`src/rtl/icache_blocked_pkg.sv`:
```
// icache_blocked_pkg: shared word type and controller state encoding for the instruction cache
package icache_blocked_pkg;
    typedef logic [31:0] word_t;
    typedef logic [0:0] icache_state_t;
    localparam icache_state_t IDLE = 1'b0;
    localparam icache_state_t FILL = 1'b1;
endpackage

```
`src/rtl/icache_blocked_sat_counter.sv`:
```
// icache_blocked_sat_counter: saturating event counter.
//  CLK in, nRST in (sync active-low clear), inc in (count pulse), count out [W-1:0]
module icache_blocked_sat_counter #(
    parameter int W = 32
) (
    input  logic         CLK,
    input  logic         nRST,
    input  logic         inc,
    output logic [W-1:0] count
);
    always_ff @(posedge CLK)
        if (!nRST) count <= '0;
        else if (inc && count != '1) count <= count + 1'b1;
endmodule

```
`src/rtl/icache_blocked.sv`:
```
// icache_blocked: direct-mapped instruction cache with multi-word block fill.
//  CLK, nRST (sync active-low); fetch side imemREN/imemaddr -> ihit/imemload; iflush invalidates all;
//  memory side iREN/iaddr -> iwait/iload; hit_count/miss_count saturating performance counters.
module icache_blocked
    import icache_blocked_pkg::*;
#(
    parameter int NSETS       = 16,
    parameter int BLOCK_WORDS = 2,
    parameter int CNT_W       = 32
) (
    input  logic             CLK,
    input  logic             nRST,
    input  logic             imemREN,
    input  logic [31:0]      imemaddr,
    output logic             ihit,
    output logic [31:0]      imemload,
    input  logic             iflush,
    output logic             iREN,
    output logic [31:0]      iaddr,
    input  logic             iwait,
    input  logic [31:0]      iload,
    output logic [CNT_W-1:0] hit_count,
    output logic [CNT_W-1:0] miss_count
);
    localparam int WOFF = $clog2(BLOCK_WORDS);
    localparam int WB   = (WOFF > 0) ? WOFF : 1;
    localparam int IDXW = $clog2(NSETS);
    localparam int TAGW = 30 - WOFF - IDXW;
    icache_state_t   state;
    word_t           fill_addr;
    logic [WB-1:0]   fill_cnt, word_sel;
    logic [IDXW-1:0] idx, fill_idx;
    logic [TAGW-1:0] tag_in, fill_tag;
    logic [NSETS-1:0] valid;
    logic [TAGW-1:0] tags [NSETS];
    word_t           data [NSETS][BLOCK_WORDS];
    logic            hit, miss, fill_we, last_word;
    // Masking before the cast keeps the word select at zero when a block is a single word.
    assign word_sel  = WB'((imemaddr >> 2) & word_t'(BLOCK_WORDS - 1));
    assign idx       = IDXW'(imemaddr >> (2 + WOFF));
    assign tag_in    = TAGW'(imemaddr >> (2 + WOFF + IDXW));
    assign fill_idx  = IDXW'(fill_addr >> (2 + WOFF));
    assign fill_tag  = TAGW'(fill_addr >> (2 + WOFF + IDXW));
    assign hit       = nRST & imemREN & valid[idx] & (tags[idx] == tag_in) & (state == IDLE) & ~iflush;
    assign miss      = imemREN & ~hit & (state == IDLE) & ~iflush;
    assign last_word = fill_cnt == WB'(BLOCK_WORDS - 1);
    assign fill_we   = (state == FILL) & ~iwait;
    assign ihit      = hit;
    assign imemload  = data[idx][word_sel];
    assign iREN      = nRST & (state == FILL);
    assign iaddr     = fill_addr + (32'(fill_cnt) << 2);
    always_ff @(posedge CLK)
        if (!nRST) begin
            state    <= IDLE;
            valid    <= '0;
            fill_cnt <= '0;
        end else if (iflush) begin
            state    <= IDLE;
            valid    <= '0;
            fill_cnt <= '0;
        end else if (miss) begin
            fill_addr <= imemaddr & ~word_t'(BLOCK_WORDS * 4 - 1);
            fill_cnt  <= '0;
            state     <= FILL;
        end else if (fill_we) begin
            fill_cnt <= fill_cnt + 1'b1;
            if (last_word) begin
                valid[fill_idx] <= 1'b1;
                state           <= IDLE;
            end
        end
    // Storage is not reset; valid bits alone decide whether contents are usable.
    always_ff @(posedge CLK)
        if (nRST && !iflush && fill_we) begin
            data[fill_idx][fill_cnt] <= iload;
            if (last_word) tags[fill_idx] <= fill_tag;
        end
    icache_blocked_sat_counter #(.W(CNT_W)) u_hit_cnt (
        .CLK   (CLK),
        .nRST  (nRST),
        .inc   (hit),
        .count (hit_count)
    );
    icache_blocked_sat_counter #(.W(CNT_W)) u_miss_cnt (
        .CLK   (CLK),
        .nRST  (nRST),
        .inc   (miss),
        .count (miss_count)
    );
endmodule

```
`config.mk`:
```
export PLATFORM = ihp-sg13g2
export DESIGN_NAME = icache_blocked
export DESIGN_NICKNAME = d
export VERILOG_FILES = /design/src/rtl/icache_blocked_pkg.sv /design/src/rtl/icache_blocked_sat_counter.sv /design/src/rtl/icache_blocked.sv
export SDC_FILE = /design/constraint.sdc
export NUM_CORES = 1
export LEC_CHECK = 0
export BUFFER_PORTS_ARGS = -buffer_cell sg13g2_buf_4
export CAP_MARGIN = 20
export CORE_MARGIN = 30
export CORE_UTILIZATION = 55
export CTS_BUF_LIST = sg13g2_buf_8
export DETAILED_ROUTE_END_ITERATION = 12
export GPL_TIMING_DRIVEN = 1
export PLACE_DENSITY = 0.74
export SLEW_MARGIN = 20
export SYNTH_ARGS = -nofsm -noshare
export SYNTH_HDL_FRONTEND = slang
export SYNTH_SLANG_ARGS = --single-unit
```
`constraint.sdc`:
```
create_clock -name CLK -period 3.4 [get_ports CLK]
set_clock_uncertainty 0.1 [all_clocks]
set_input_delay 0.85 -clock CLK [delete_from_list [all_inputs] [get_ports CLK]]
set_output_delay 0.85 -clock CLK [all_outputs]
set_load 0.05 [all_outputs]
```
* After elaboration in Yosys (flattened, before gate mapping)
Memories as Yosys holds them, arrays and structs flattened.
Index checks and enable logic that the tools add are counted.
Widths: inputs -> output; s select.
** Cells by class
- $add $sub $neg :: 4
- $lt $le $gt $ge :: 6
- Equal/unequal tests :: 3
- Mux-type cells :: 17
- Bitwise logic cells :: 19
- Reduce and logical (&&, ||, !) cells :: 14
** Operators by type and width (count)
- $mux 32 :: 4
- $add 32x1->32 const B :: 2
- $mux 64 :: 1
- $ne 32x32->1 const B :: 2
- $add 32x3->32 :: 1
- $demux 32 s1 :: 1
- $eq 25x25->1 :: 1
- $or 16x16->16 :: 1
- $and 1x1->1 :: 10
- $lt 4x5->1 const B :: 2
- $mux 1 :: 9
- $logic_and 1x1->1 :: 6
- $not 1->1 :: 6
- $reduce_and 3->1 :: 2
- $bmux 1 s4 :: 1
- $demux 1 s4 :: 1
- $ge 2x2->1 const B :: 2
- $ge 4x1->1 const B :: 1
- $not 1->2 :: 2
- $reduce_bool 2->1 :: 2
- $reduce_or 3->1 :: 1
- $lt 2x1->1 const B :: 1
- $reduce_and 2->1 :: 1
- $reduce_or 2->1 :: 1
- 2 further kinds :: 2
** Word-level totals
- Flip-flop bits (word level) :: 111
- Memory bits (writable) :: 1424
- Bits of input ports :: 69
- Output and inout port bits :: 130
- Logic and storage cells :: 71
- Memories :: 2
** Memory list
- data :: words 16, bits a word 64, rd ports 1, clocked after Yosys merged registers in 0, write ports 1, RTL line icache_blocked.sv:36 : word_t data [NSETS][BLOCK_WORDS];
- tags :: words 16, bits a word 25, rd ports 1, clocked after Yosys merged registers in 0, write ports 1, RTL line icache_blocked.sv:35 : logic [TAGW-1:0] tags [NSETS];

* Longest topological paths before layout
Gate-level depths: netlist of run 1.
- Depth after elaboration :: 12
- Mapped depth :: 16
- Mapped depth without buffers :: 9

* Cells and area by module
From an unflattened synthesis of run 1, not the netlist that was laid out.
** Unflattened totals
- Cells, all modules :: 4597
- Area total of the unflattened synthesis :: 129576.8 um^2
** By module, submodules not included
- icache_blocked :: instances 1, cells each 4221, area an instance 123299.0 um^2, sequential area each 72062.5 um^2
- icache_blocked_sat_counter :: instances 2, cells each 188, area an instance 3138.9 um^2, sequential area each 1567.6 um^2

* Worst setup path before layout of run 1
No wires, ideal clock.
- Kind :: input port to output port
- Start point :: input imemaddr[5]
- End point :: output imemload[0]
- Arrival :: 2.518 ns
- Required time :: 2.450 ns
- Setup slack :: -0.068 ns
- Stages :: 9
- Path buffers :: 6
- Path through :: buf_8 buf_8 buf_4 buf_4 buf_1 buf_1 mux4_1 mux4_1 mux2_1
** On the way
- Longest elaborated chain between the ends :: 4
** RTL lines
- start, declared :: RTL line icache_blocked.sv:14 : input logic [31:0] imemaddr,
- $mem_v2 16x64
- $mux 32 (not written as such) (3 in series) :: RTL line icache_blocked.sv:49 : assign imemload = data[idx][word_sel];
- end, declared :: RTL line icache_blocked.sv:16 : output logic [31:0] imemload,
Every way passes these cells. The select of a mux whose other input is x is not followed.

* Worst setup path in the final report of run 1
- Start point :: input imemaddr[3]
- End point :: output ihit
** On the way
- Longest elaborated chain between the ends :: 6
- Elaborated cells on any way between the ends :: 8
- Classes of those cells :: eq/ne: 1; mux: 2; bitwise: 4; memory: 1
** RTL lines
- branches (longest 3 deep; another with $mem_v2 16x25)
- $and 1x1->1 * (3 in series) :: RTL line icache_blocked.sv:44 : assign hit = nRST & imemREN & valid[idx] & (tags[idx] == tag_in) & (state == IDLE) & ~iflush;
- end, declared :: RTL line icache_blocked.sv:15 : output logic ihit,
Mark *: on every way between the ends. The select of a mux whose other input is x is not followed.

==> summary.md, run 1 <==
| Metric | Value |
|---|---|
| Status | `finished with violations` |
| Failing checks | `fanout limit, setup timing` |
| Clk sink count | `around 1,500` |
| Routed WL per cell | `36.4 um` |
| Fillers | `10,400` |
| Worst vdd ir | `between 8000 and 9000 uV` |
| 1st-iter DRT viols | `1,957` |
| WP data required | `2450 ps` |
| Final Hold Violating Endpoints | `0` |
| CP Launch Type | `input port` |
| Crit path cell chain | `buf_16 > buf_16 > mux4_1 > mux2_1 > a22oi_1 > xor2_1 > buf_2 > and4_1 > nand4_1 > nor4_2 > and4_2 > buf_8` |
| Final core occ | `0.649` |
| Root buf cell | `buf_8` |
| Area Overhead vs Synth | `17.0%` |
| Fraction of layout cells with a size suffix above 1 | `0.109` |
| Most used cell, CP | `buf_16` |
| Total power draw | `37.1 mW` |
| Via Count | `around 42,000` |
| Inserted Clock Buffers | `roughly 240` |
| Initial antenna violation count | `0` |
| Core Footprint | `236,000 um^2` |
| Layout Nets | `7,051` |
| Top post-synthesis cells by count | `1,582 x mux2_1, 1,535 x dfrbpq_1, 399 x mux4_1` |
| Unrepaired setup endpoints after global routing | `yes` |
| GR Overflow Total | `0` |
| Vias/cell | `between 6 and 7` |
| Flops & latches, synth | `1,535` |
| Worst EP arrival | `2660 ps` |
| Clk Latency, worst-skew pair | `500 ps` |
| GRT Overall Usage | `0.107` |
| Largest net degree at the start of global routing | `17` |
| Most frequent cell after synthesis | `mux2_1` |
| Avg Cell Area, Syn | `27.6 um^2` |
| Height of the die | `approximately 550 um` |
| # setup viols final | `19` |
| Pins over their fanout limit | `2` |
| Post-synth top area cell | `dfrbpq_1` |
| FMAX | `0.277 GHz` |
| Tapcell Cnt | `0` |
| CTS tree | `built` |
| DP Wirelength | `191 mm` |
| I/O Buffers | `194` |
| Post-DRT Antenna Nets | `0` |
| Final worst slack | `-207 ps` |
| Top cells by area, synth | `dfrbpq_1 58%, mux2_1 22%, mux4_1 12%, buf_1 2.0%, buf_2 0.87%` |
| Die area | `300,000 um^2` |
| CTS H-tree lvls | `5` |
| Highest metal used | `Metal5` |
| Synth unique cells | `40` |
| Tcrit/Tclk final | `1.06` |
| Cell Area, Synth | `131,000 um^2` |
| Yosys warnings | `1` |
| # rows | `around 130` |
| Worst-Margin Slew | `between 600 and 700 ps` |
| Routed Metal4 length | `roughly 3.7 mm` |
| Vias in the first global route | `45,800` |
| Slowest-stage cell, CP | `xor2_1` |
| Remaining DRCs | `0` |
| Synth Instances | `4,733` |
| 1st-pass router iterations | `5` |
| Routed wire length | `roughly 250 mm` |
| Critical Path Fanout Max | `6` |
| Crit Path Class | `in2out` |
| WL Metal2 | `approximately 130 mm` |
| Pins over their slew limit | `0` |
| Max cap viols | `0` |
| Clock-pin slew on the worst setup and hold paths | `approximately 30 ps` |
| CP endpoint kind | `primary output` |
| I/O pin total | `199` |
| Cts hold-fix bufs | `0` |
| Hold crit path type | `reg2reg` |
| Metal3 wire length | `119 mm` |
| Hold Path Stages | `1` |
| Fin crit period | `3610 ps` |
| Starting Density | `0.555` |
| Clk buf depth | `4` |
| Leakage | `around 6200 nW` |
| Die Wd | `548 um` |
| Seq/Total Area, Yosys | `0.575` |
| Slew HR | `0.740` |
| Worst path max stage delay | `~250 ps` |
| Place WS | `-499 ps` |
| Placer Congestion | `0.517` |
| R2R depth | `12` |
| First-pass GRT wire length | `373 mm` |
| Top_reg_cell synth | `dfrbpq_1` |
| Fin Setup TNS | `-1410 ps` |
| Hold Slack | `213 ps` |
| PD cells | `about 240 nW/um^2` |
| Yosys top cell area share | `0.575` |
[cell usage in the layout, fill, tap and decap left out, types with 6 or more instances in the layout]
master    instances
mux2_1         1582
dfrbpq_1       1535
tiehi          1535
buf_1           531
mux4_1          399
buf_8           290
buf_4           251
buf_2           187
nor2_1           82
nand2_1          67
nand3_1          49
o21ai_1          48
inv_1            47
a21oi_1          40
and2_1           38
nand2b_1         37
nand4_1          32
nor3_1           28
or3_1            26
xnor2_1          22
a21o_1           22
a22oi_1          21
and4_1           16
nor2b_1          13
nor3_2           10
or2_1             9
nand3b_1          8
nor4_1            7
a221oi_1          7
nor4_2            7
or4_1             6
buf_16            6
[worst max-delay path, delay by kind of cell]
kind / cells / cell delay (ps)
multiplexers: 2 / 360
buffers and inverters: 4 / 380
XOR/XNOR: 1 / 250
AO/OA/AOI/OAI: 1 / 100
AND/OR/NAND/NOR: 4 / 710
[flip-flops by register name (all words and copies together) (netlist names)]
register          count
data               1024
fill_addr            29
fill_cnt              1
state                 1
tags                400
u_hit_cnt.count      32
u_miss_cnt.count     32
valid                16
[power breakdown]
group | switching, mW | internal [mW]
registers | 0.194 | 25.0
clock network | 4.51 | 5.23
logic | 1.14 | 1.09
[cell type report]
type	instances	area, um^2	area share
Timing Repair Buffer	1024	10600	0.0694
Inverter	48	269	0.00176
Multi-Input combinational cell	2595	50000	0.327
Antenna cell	1	5.44	0.0000356
Clock buffer	241	5680	0.0372
Clock inverter	1	5.44	0.0000356
Tie cell	1537	11200	0.0729
Sequential cell	1535	75200	0.492
[worst paths after layout]
| check | to | slack (ps) | startpoint |
|---|---|---|---|
| worst min-delay path | valid[9]$_SDFFE_PP0P_ | 210 | valid[9]$_SDFFE_PP0P_ |
| worst max-delay path | ihit | -210 | imemaddr[3] |
| worst min register to register | valid[9]$_SDFFE_PP0P_ | 210 | valid[9]$_SDFFE_PP0P_ |
| worst max register to register | u_hit_cnt.count[9]$_SDFFE_PN0P_ | 720 | u_hit_cnt.count[1]$_SDFFE_PN0P_ |
[cell families after synthesis]
family,Yosys count,share of synthesized area
AOI/OAI and AO/OA,139,0.0108
xor gates and xnor gates,26,0.00289
buffers and inverters,601,0.0420
DFF,1535,0.575
muxes,1981,0.336
other,2,0.000111
and+or+nand+nor,449,0.0330
[metal layers]
| metal | global-route usage | vias up |
|---|---|---|
| Metal1 | - | 21900 |
| Metal2 | 0.249 | 19600 |
| Metal5 | 0 | - |
| Metal3 | 0.182 | 450 |
| Metal4 | 0.00155 | 2 |
[through the flow]
stage,cells,instance area [um^2]
2_1_floorplan,6268,142000
3_3_place_gp,6734,147000
3_5_place_dp,6735,147000
4_1_cts,6981,153000
5_1_grt,6981,153000
6_report,6982,153000
[what timing repair did]
action	4_1_cts	5_1_grt
pin swaps	7	0
setup endpoints to repair	33	33
setup buffers	4	0
gates resized for setup	53	10
Power figures use the tool's default switching activity.
==> run 2, diff against run 1 <==
- CELL_PAD_IN_SITES_DETAIL_PLACEMENT: unset -> 2
- CELL_PAD_IN_SITES_GLOBAL_PLACEMENT: unset -> 2
- CORE_UTILIZATION: 55 -> 49
- CTS_CLUSTER_DIAMETER: unset -> 120
- PLACE_DENSITY: 0.74 -> 0.83
==> run 2 against run 1 <==
  * The run still ends with fanout limit, setup timing unresolved
  * Maximum frequency grew 0.35%
  * Sequential share of layout area shrank 0.37 points
  * Critical path type unchanged
  * Critical path depth is the same
  * Non-clock buffer count shrank 2
  * Largest power group unchanged
  * Count of clock-buffer cells in the layout is the same
  * Utilization shrank 6.8 points
  * Flip-flop and latch count is the same
  * Routed wire length grew 14%
  * Final cell count is essentially flat
  * Clock power grew 1%
==> summary.md, run 2 (synthesis results as in run 1) <==
| Metric | Value |
|---|---|
| Status | `finished with violations` |
| Failing checks | `fanout limit, setup timing` |
| Clock-pin slew on the worst setup and hold paths | `30 ps (about the same)` |
| Fin crit period | `3590 ps (-12.5 ps)` |
| First-pass GRT wire length | `419 mm (+12%)` |
| Max reg flops | `1,024 (unchanged)` |
| WL Metal2 | `161 mm (+22%)` |
| Clk Latency, worst-skew pair | `510 ps (about the same)` |
| Unrepaired setup endpoints after global routing | `yes` |
| Root buf cell | `buf_8` |
| GRT Overall Usage | `0.109 (+0.00255)` |
| Largest net degree at the start of global routing | `17 (unchanged)` |
| Crit Path Class | `in2out` |
| Worst-Margin Slew | `524 ps (-127 ps)` |
| # rows | `136 (+6.3%)` |
| CTS H-tree lvls | `5 (unchanged)` |
| Placed cell count | `6,726 (-0.13%)` |
| Worst path max stage delay | `250 ps (about the same)` |
| WP data required | `2450 ps (about the same)` |
| Height of the die | `577 um (+5.3%)` |
| Worst EP arrival | `2640 ps (-20 ps)` |
| I/O Buffers | `194 (unchanged)` |
| Final core occ | `0.581 (-0.0679)` |
| Final Hold Violating Endpoints | `0 (unchanged)` |
| Inserted Clock Buffers | `241 (unchanged)` |
| Worst path bufs/invs | `6 (+2)` |
| Tcrit/Tclk final | `1.06 (-0.00367)` |
| GR Overflow Total | `0 (unchanged)` |
| Area Overhead vs Synth | `17.9%` |
| Post-DRT Antenna Nets | `0 (unchanged)` |
| Hold crit path type | `reg2reg` |
| FMAX | `0.278 GHz (+0.35%)` |
| DP Wirelength | `218 mm (+14%)` |
| Most used cell, CP | `buf_8` |
| Placement Cell Area | `148,000 um^2 (+0.45%)` |
| Slew HR | `0.791 (+0.0508)` |
| Max cap viols | `0 (unchanged)` |
| CP Launch Type | `input port` |
| Fin cells | `6,979 (-0.043%)` |
| Remaining DRCs | `0 (unchanged)` |
| Slowest-stage cell, CP | `and4_2` |
| Final worst slack | `-194 ps (+12.5 ps)` |
| Clk buf depth | `4 (unchanged)` |
| PD cells | `242 nW/um^2 (-0.18%)` |
| Total power draw | `37.3 mW (+0.57%)` |
| Pins over their slew limit | `0 (unchanged)` |
| Fraction of layout cells with a size suffix above 1 | `0.123 (+0.0132)` |
| Tapcell Cnt | `0 (unchanged)` |
| Crit path cell chain | `buf_4 > buf_4 > buf_8 > inv_2 > mux4_1 > xnor2_1 > buf_8 > and4_1 > nand4_1 > nor4_2 > and4_2 > buf_8` |
| Die Wd | `577 um (+5.3%)` |
| Routed wire length | `289 mm (+14%)` |
| Clk sink count | `1,535 (unchanged)` |
| Routed WL per cell | `41.4 um (+14%)` |
| # setup viols final | `1 (-18)` |
| Vias in the first global route | `48,400 (+5.5%)` |
| Routed Metal4 length | `2.58 mm (-30%)` |
| I/O pin total | `199 (unchanged)` |
| Starting Density | `0.493 (-0.0617)` |
| Highest metal used | `Metal5` |
| Layout Nets | `7,049 (-0.028%)` |
| Vias/cell | `6.11 (+1.6%)` |
| CP endpoint kind | `primary output` |
| Critical Path Fanout Max | `8 (+2)` |
| Placer Congestion | `0.499 (-3.5%)` |
| Die area | `332,000 um^2 (+11%)` |
| CTS tree | `built` |
| Largest registers | `data x1024, tags x400` |
| Cts hold-fix bufs | `0 (unchanged)` |
| Initial antenna violation count | `2 (+2)` |
| Metal3 wire length | `125 mm (+5.3%)` |
| Leakage | `7810 nW (+26%)` |
| 1st-pass router iterations | `5 (unchanged)` |
| Most frequent cells in the layout | `1,577 x mux2_1, 1,535 x dfrbpq_1, 1,535 x tiehi` |
| Final instance area | `154,000 um^2 (+0.75%)` |
| 1st-iter DRT viols | `1,899 (-3.0%)` |
| Reg with most FFs | `data` |
| Worst vdd ir | `5960 uV (-31%)` |
| Most common cell after layout, fill and taps aside | `mux2_1` |
| Via Count | `42,700 (+1.6%)` |
| Core Footprint | `265,000 um^2 (+13%)` |
| Antenna fix cells | `0 (-1)` |
| Pins over their fanout limit | `1 (-1)` |
| Crit path max-delay family | `buffers and inverters` |
## run 2: cell types whose count changed in the layout (fill, tap and decap cells not counted), moves of 5 or more
cell	change
mux2_2	+5
buf_8	+26
buf_16	+11
buf_2	+10
buf_1	-87
mux2_1	-5
buf_4	+38
## run 2: final cells by class
class	instances	area, um^2
Fill cell	14000	111000
Tie cell	1537	11200
Clock inverter	1	5.44
Timing Repair Buffer	1022	11700
Inverter	48	270
Sequential cell	1535	75200
Multi-Input combinational cell	2595	50100
Clock buffer	241	5680
## run 2: worst reg2reg max path: stages, from the launching register on
cell	delay [ps]
dfrbpq_1	240
nand4_1	270
nor4_2	280
nand3_1	230
nor4_2	290
and4_1	310
nor4_2	70
nand4_1	60
buf_4	150
buf_1	190
buf_1	120
nor2_1	40
o21ai_1	80
## run 2: power breakdown
part | internal [mW] | switching, mW | total, mW
clock | 5.23 | 4.60 | 9.84
sequential | 25.0 | 0.206 | 25.2
combinational | 1.12 | 1.21 | 2.33
## run 2: worst paths after layout
| path | from | end | slack (ps) | cells past startpoint |
|---|---|---|---|---|
| setup / recovery | imemaddr[6] | ihit | -190 | 12 |
| hold / removal | valid[4]$_SDFFE_PP0P_ | valid[4]$_SDFFE_PP0P_ | 210 | 1 |
| setup reg to reg | u_hit_cnt.count[1]$_SDFFE_PN0P_ | u_hit_cnt.count[3]$_SDFFE_PN0P_ | 830 | 12 |
| hold reg to reg | valid[4]$_SDFFE_PP0P_ | valid[4]$_SDFFE_PP0P_ | 210 | 1 |
## run 2: per-stage QoR
| stage | hold slack (ps) | TNS (ps) | setup slack, ps |
|---|---|---|---|
| final | 212 | -194 | -194 |
| after global routing | 224 | -320 | -319 |
| after floorplan | 184 | 0 | 0.113 |
| after CTS | 212 | -223 | -221 |
| after detailed placement | 204 | -18970 | -576 |
| after global placement | 194 | -14270 | -553 |
## run 2: metal layers
| layer | track usage | up-vias |
|---|---|---|
| Metal5 | 0 | - |
| Metal3 | 0.173 | 306 |
| Metal4 | 0.000873 | 4 |
| Metal1 | - | 21900 |
| Metal2 | 0.272 | 20400 |
## run 2: repair_timing
item | CTS | global route
pin swaps | 10 | 14
setup buffers | 5 | 6
gates resized for setup | 85 | 44
endpoints found under the setup margin | 33 | 26
==> run 3, diff against run 2 <==
- CORE_MARGIN: 30 -> 20
==> run 3 against run 2 <==
  * The run still ends with fanout limit, setup timing unresolved
  * Non-clock buffer count is 9 higher
  * Sequential power hardly changed
  * Via count is 0.76% higher
  * Total power hardly changed
  * Sequential share of layout area is 0.18 points lower
  * Count of clock-buffer cells in the layout stayed put
  * Die area is 6.8% lower
  * Critical path type unchanged
  * Critical endpoint unchanged
  * Largest power group unchanged
  * Highest routed layer unchanged
==> summary.md, run 3 (synthesis results as in run 1) <==
| Metric | Value |
|---|---|
| Sw frac | `0.161 (+0.000237)` |
| R2R depth | `13 (+1)` |
| Tcrit/Tclk final | `1.04 (-0.0143)` |
| CTS H-tree lvls | `5 (unchanged)` |
| Core Footprint | `263,000 um^2 (-0.74%)` |
| Fillers | `13,700 (-2.2%)` |
| Fin crit period | `3550 ps (-48.5 ps)` |
| Placer Congestion | `0.485 (-2.9%)` |
| Leakage | `7700 nW (-1.3%)` |
| # setup viols final | `1 (unchanged)` |
| CP endpoint kind | `primary output` |
| Root buf cell | `buf_8` |
| Final Hold Violating Endpoints | `0 (unchanged)` |
| Most common cell after layout, fill and taps aside | `mux2_1` |
| 1st-pass router iterations | `5 (unchanged)` |
| Pins over their fanout limit | `1 (unchanged)` |
| Die Wd | `557 um (-3.5%)` |
| Fin cells | `6,988 (+0.13%)` |
| Clk Latency, worst-skew pair | `520 ps (about the same)` |
| WP data required | `2450 ps (about the same)` |
| Pins over their slew limit | `0 (unchanged)` |
| Clock-pin slew on the worst setup and hold paths | `30 ps (about the same)` |
| I/O pin total | `199 (unchanged)` |
| Antenna fix cells | `0 (unchanged)` |
| Most frequent cells in the layout | `1,580 x mux2_1, 1,535 x dfrbpq_1, 1,535 x tiehi` |
| First-pass GRT wire length | `419 mm (about the same)` |
| Max reg flops | `1,024 (unchanged)` |
| Clk buf depth | `4 (unchanged)` |
| CP Launch Type | `input port` |
| Final instance area | `155,000 um^2 (+0.36%)` |
| Routed wire length | `288 mm (-0.19%)` |
| CTS tree | `built` |
| Starting Density | `0.496 (+0.00365)` |
| GRT Overall Usage | `0.118 (+0.00827)` |
| Power Internal | `31.3 mW (about the same)` |
| Hold crit path type | `reg2reg` |
| Reg with most FFs | `data` |
| Critical Path Fanout Max | `5 (-3)` |
| FMAX | `0.282 GHz (+1.4%)` |
| Initial antenna violation count | `2 (unchanged)` |
| Reg2reg end | `u_hit_cnt.count[21]$_SDFFE_PN0P_` |
| Reg power frac | `0.674 (about the same)` |
| Tapcell Cnt | `0 (unchanged)` |
| # rows | `135 (-0.74%)` |
| End of the critical path | `ihit` |
| Register area | `75,200 um^2 (unchanged)` |
| Remaining DRCs | `0 (unchanged)` |
| PD cells | `241 nW/um^2 (-0.37%)` |
| Die area | `310,000 um^2 (-6.8%)` |
| Status | `finished with violations` |
| Psw | `6.03 mW (+0.14%)` |
| Routed WL per cell | `41.2 um (-0.32%)` |
| Slew HR | `0.770 (-0.0207)` |
| GR Overflow Total | `0 (unchanged)` |
| Placement Cell Area | `148,000 um^2 (+0.34%)` |
| I/O Buffers | `194 (unchanged)` |
| Clock network power share | `0.264 (about the same)` |
| Fraction of layout cells with a size suffix above 1 | `0.124 (+0.00185)` |
| Worst reg2reg path startpoint | `u_hit_cnt.count[2]$_SDFFE_PN0P_` |
| DP Wirelength | `217 mm (-0.40%)` |
| Height of the die | `557 um (-3.5%)` |
| Failing checks | `fanout limit, setup timing` |
| Vias in the first global route | `48,700 (+0.64%)` |
| Worst-Margin Slew | `576 ps (+51.9 ps)` |
| R2R setup slack | `620 ps (-210 ps)` |
| Via Count | `43,000 (+0.76%)` |
| Crit Path Class | `in2out` |
| Post-DRT Antenna Nets | `0 (unchanged)` |
| Unrepaired setup endpoints after global routing | `yes` |
| Inserted Clock Buffers | `241 (unchanged)` |
| Layout Nets | `7,058 (+0.13%)` |
| Max cap viols | `0 (unchanged)` |
| Largest registers | `data x1024, tags x400` |
| Combinational power share | `0.062 (about the same)` |
| Vias/cell | `6.15 (+0.63%)` |
| Footprint of the multi-input gates | `50,100 um^2 (unchanged)` |
| Clk sink count | `1,535 (unchanged)` |
| Area Overhead vs Synth | `18.3%` |
| 1st-iter DRT viols | `1,848 (-2.7%)` |
| Worst vdd ir | `11,500 uV (+92%)` |
| Worst EP arrival | `2600 ps (-40 ps)` |
| Final worst slack | `-146 ps (+48.5 ps)` |
| Crit path from | `imemaddr[4]` |
| Largest net degree at the start of global routing | `17 (unchanged)` |
| Placed cell count | `6,731 (+0.074%)` |
[run 3: cell types whose count changed in the layout (fill, tap and decap cells not counted), sizes merged]
| cell | delta |
|---|---|
| buf | +9 |
[run 3: what timing repair did]
action,CTS,global route
cloned,0,0
gates resized for setup,108,49
setup buffers,11,4
hold buffers,0,0
pin swaps,14,10
endpoints found under the hold margin,0,0
endpoints found under the setup margin,33,29
[run 3: area by class of cell]
| class | count | share of cell area |
|---|---|---|
| clock inverters | 1 | 0.0000352 |
| flip-flops and latches | 1535 | 0.486 |
| clock buffers | 241 | 0.0368 |
| inverters | 48 | 0.00174 |
| tie cells | 1537 | 0.0721 |
| multi-input cells | 2595 | 0.324 |
| repair buffers | 1031 | 0.0796 |
[run 3: critical path, cell delays in order]
cell and delay (ps):
buf_4 120, buf_8 110, buf_2 110, mux4_1 240, xor2_1 150, nor3_2 180, a22oi_1 160, a21o_1 150
nor4_2 150, and4_2 260, buf_8 110
[run 3: how the worst min path moves through the flow]
stage                           from                    end  slack, ps  cells past startpoint
2_1_floorplan  fill_cnt$_SDFFE_PP0P_  fill_cnt$_SDFFE_PP0P_        180                      2
3_3_place_gp   valid[9]$_SDFFE_PP0P_  valid[9]$_SDFFE_PP0P_        200                      1
3_5_place_dp   valid[1]$_SDFFE_PP0P_  valid[1]$_SDFFE_PP0P_        200                      1
4_1_cts        valid[4]$_SDFFE_PP0P_  valid[4]$_SDFFE_PP0P_        210                      1
5_1_grt        data[8][12]$_DFFE_PP_  data[8][12]$_DFFE_PP_        220                      1
6_report       valid[4]$_SDFFE_PP0P_  valid[4]$_SDFFE_PP0P_        210                      1
[run 3: power groups by stage]
stage / sequential, mW / clock [mW] / combinational (mW)
final: 25.2 / 9.85 / 2.31
after global routing: 25.2 / 10.5 / 2.48
after CTS: 25.2 / 9.89 / 2.26
after detailed placement: 25.4 / 0 / 2.23
after global placement: 25.4 / 0 / 2.19
after floorplan: 25.4 / 0 / 1.54
[run 3: through the flow]
step / hold slack (ps) / utilization / total power [mW] / setup TNS [ps] / worst slack, ps
after floorplan: 184 / - / 27.0 / 0 / 0.113
after global placement: 199 / 0.563 / 27.6 / -19560 / -390
after detailed placement: 205 / 0.563 / 27.7 / -22600 / -401
after CTS: 213 / 0.586 / 37.3 / -165 / -165
after global routing: 223 / 0.587 / 38.2 / -266 / -256
final: 211 / 0.587 / 37.3 / -146 / -146
[run 3: routing by layer]
metal / part of all wire / global-route usage / wire length [um]
Metal2: 0.56 / 0.294 / 161000
Metal3: 0.43 / 0.185 / 124000
Metal4: 0.010 / 0.000913 / 2910
Metal5: 0.00014 / 0 / 41
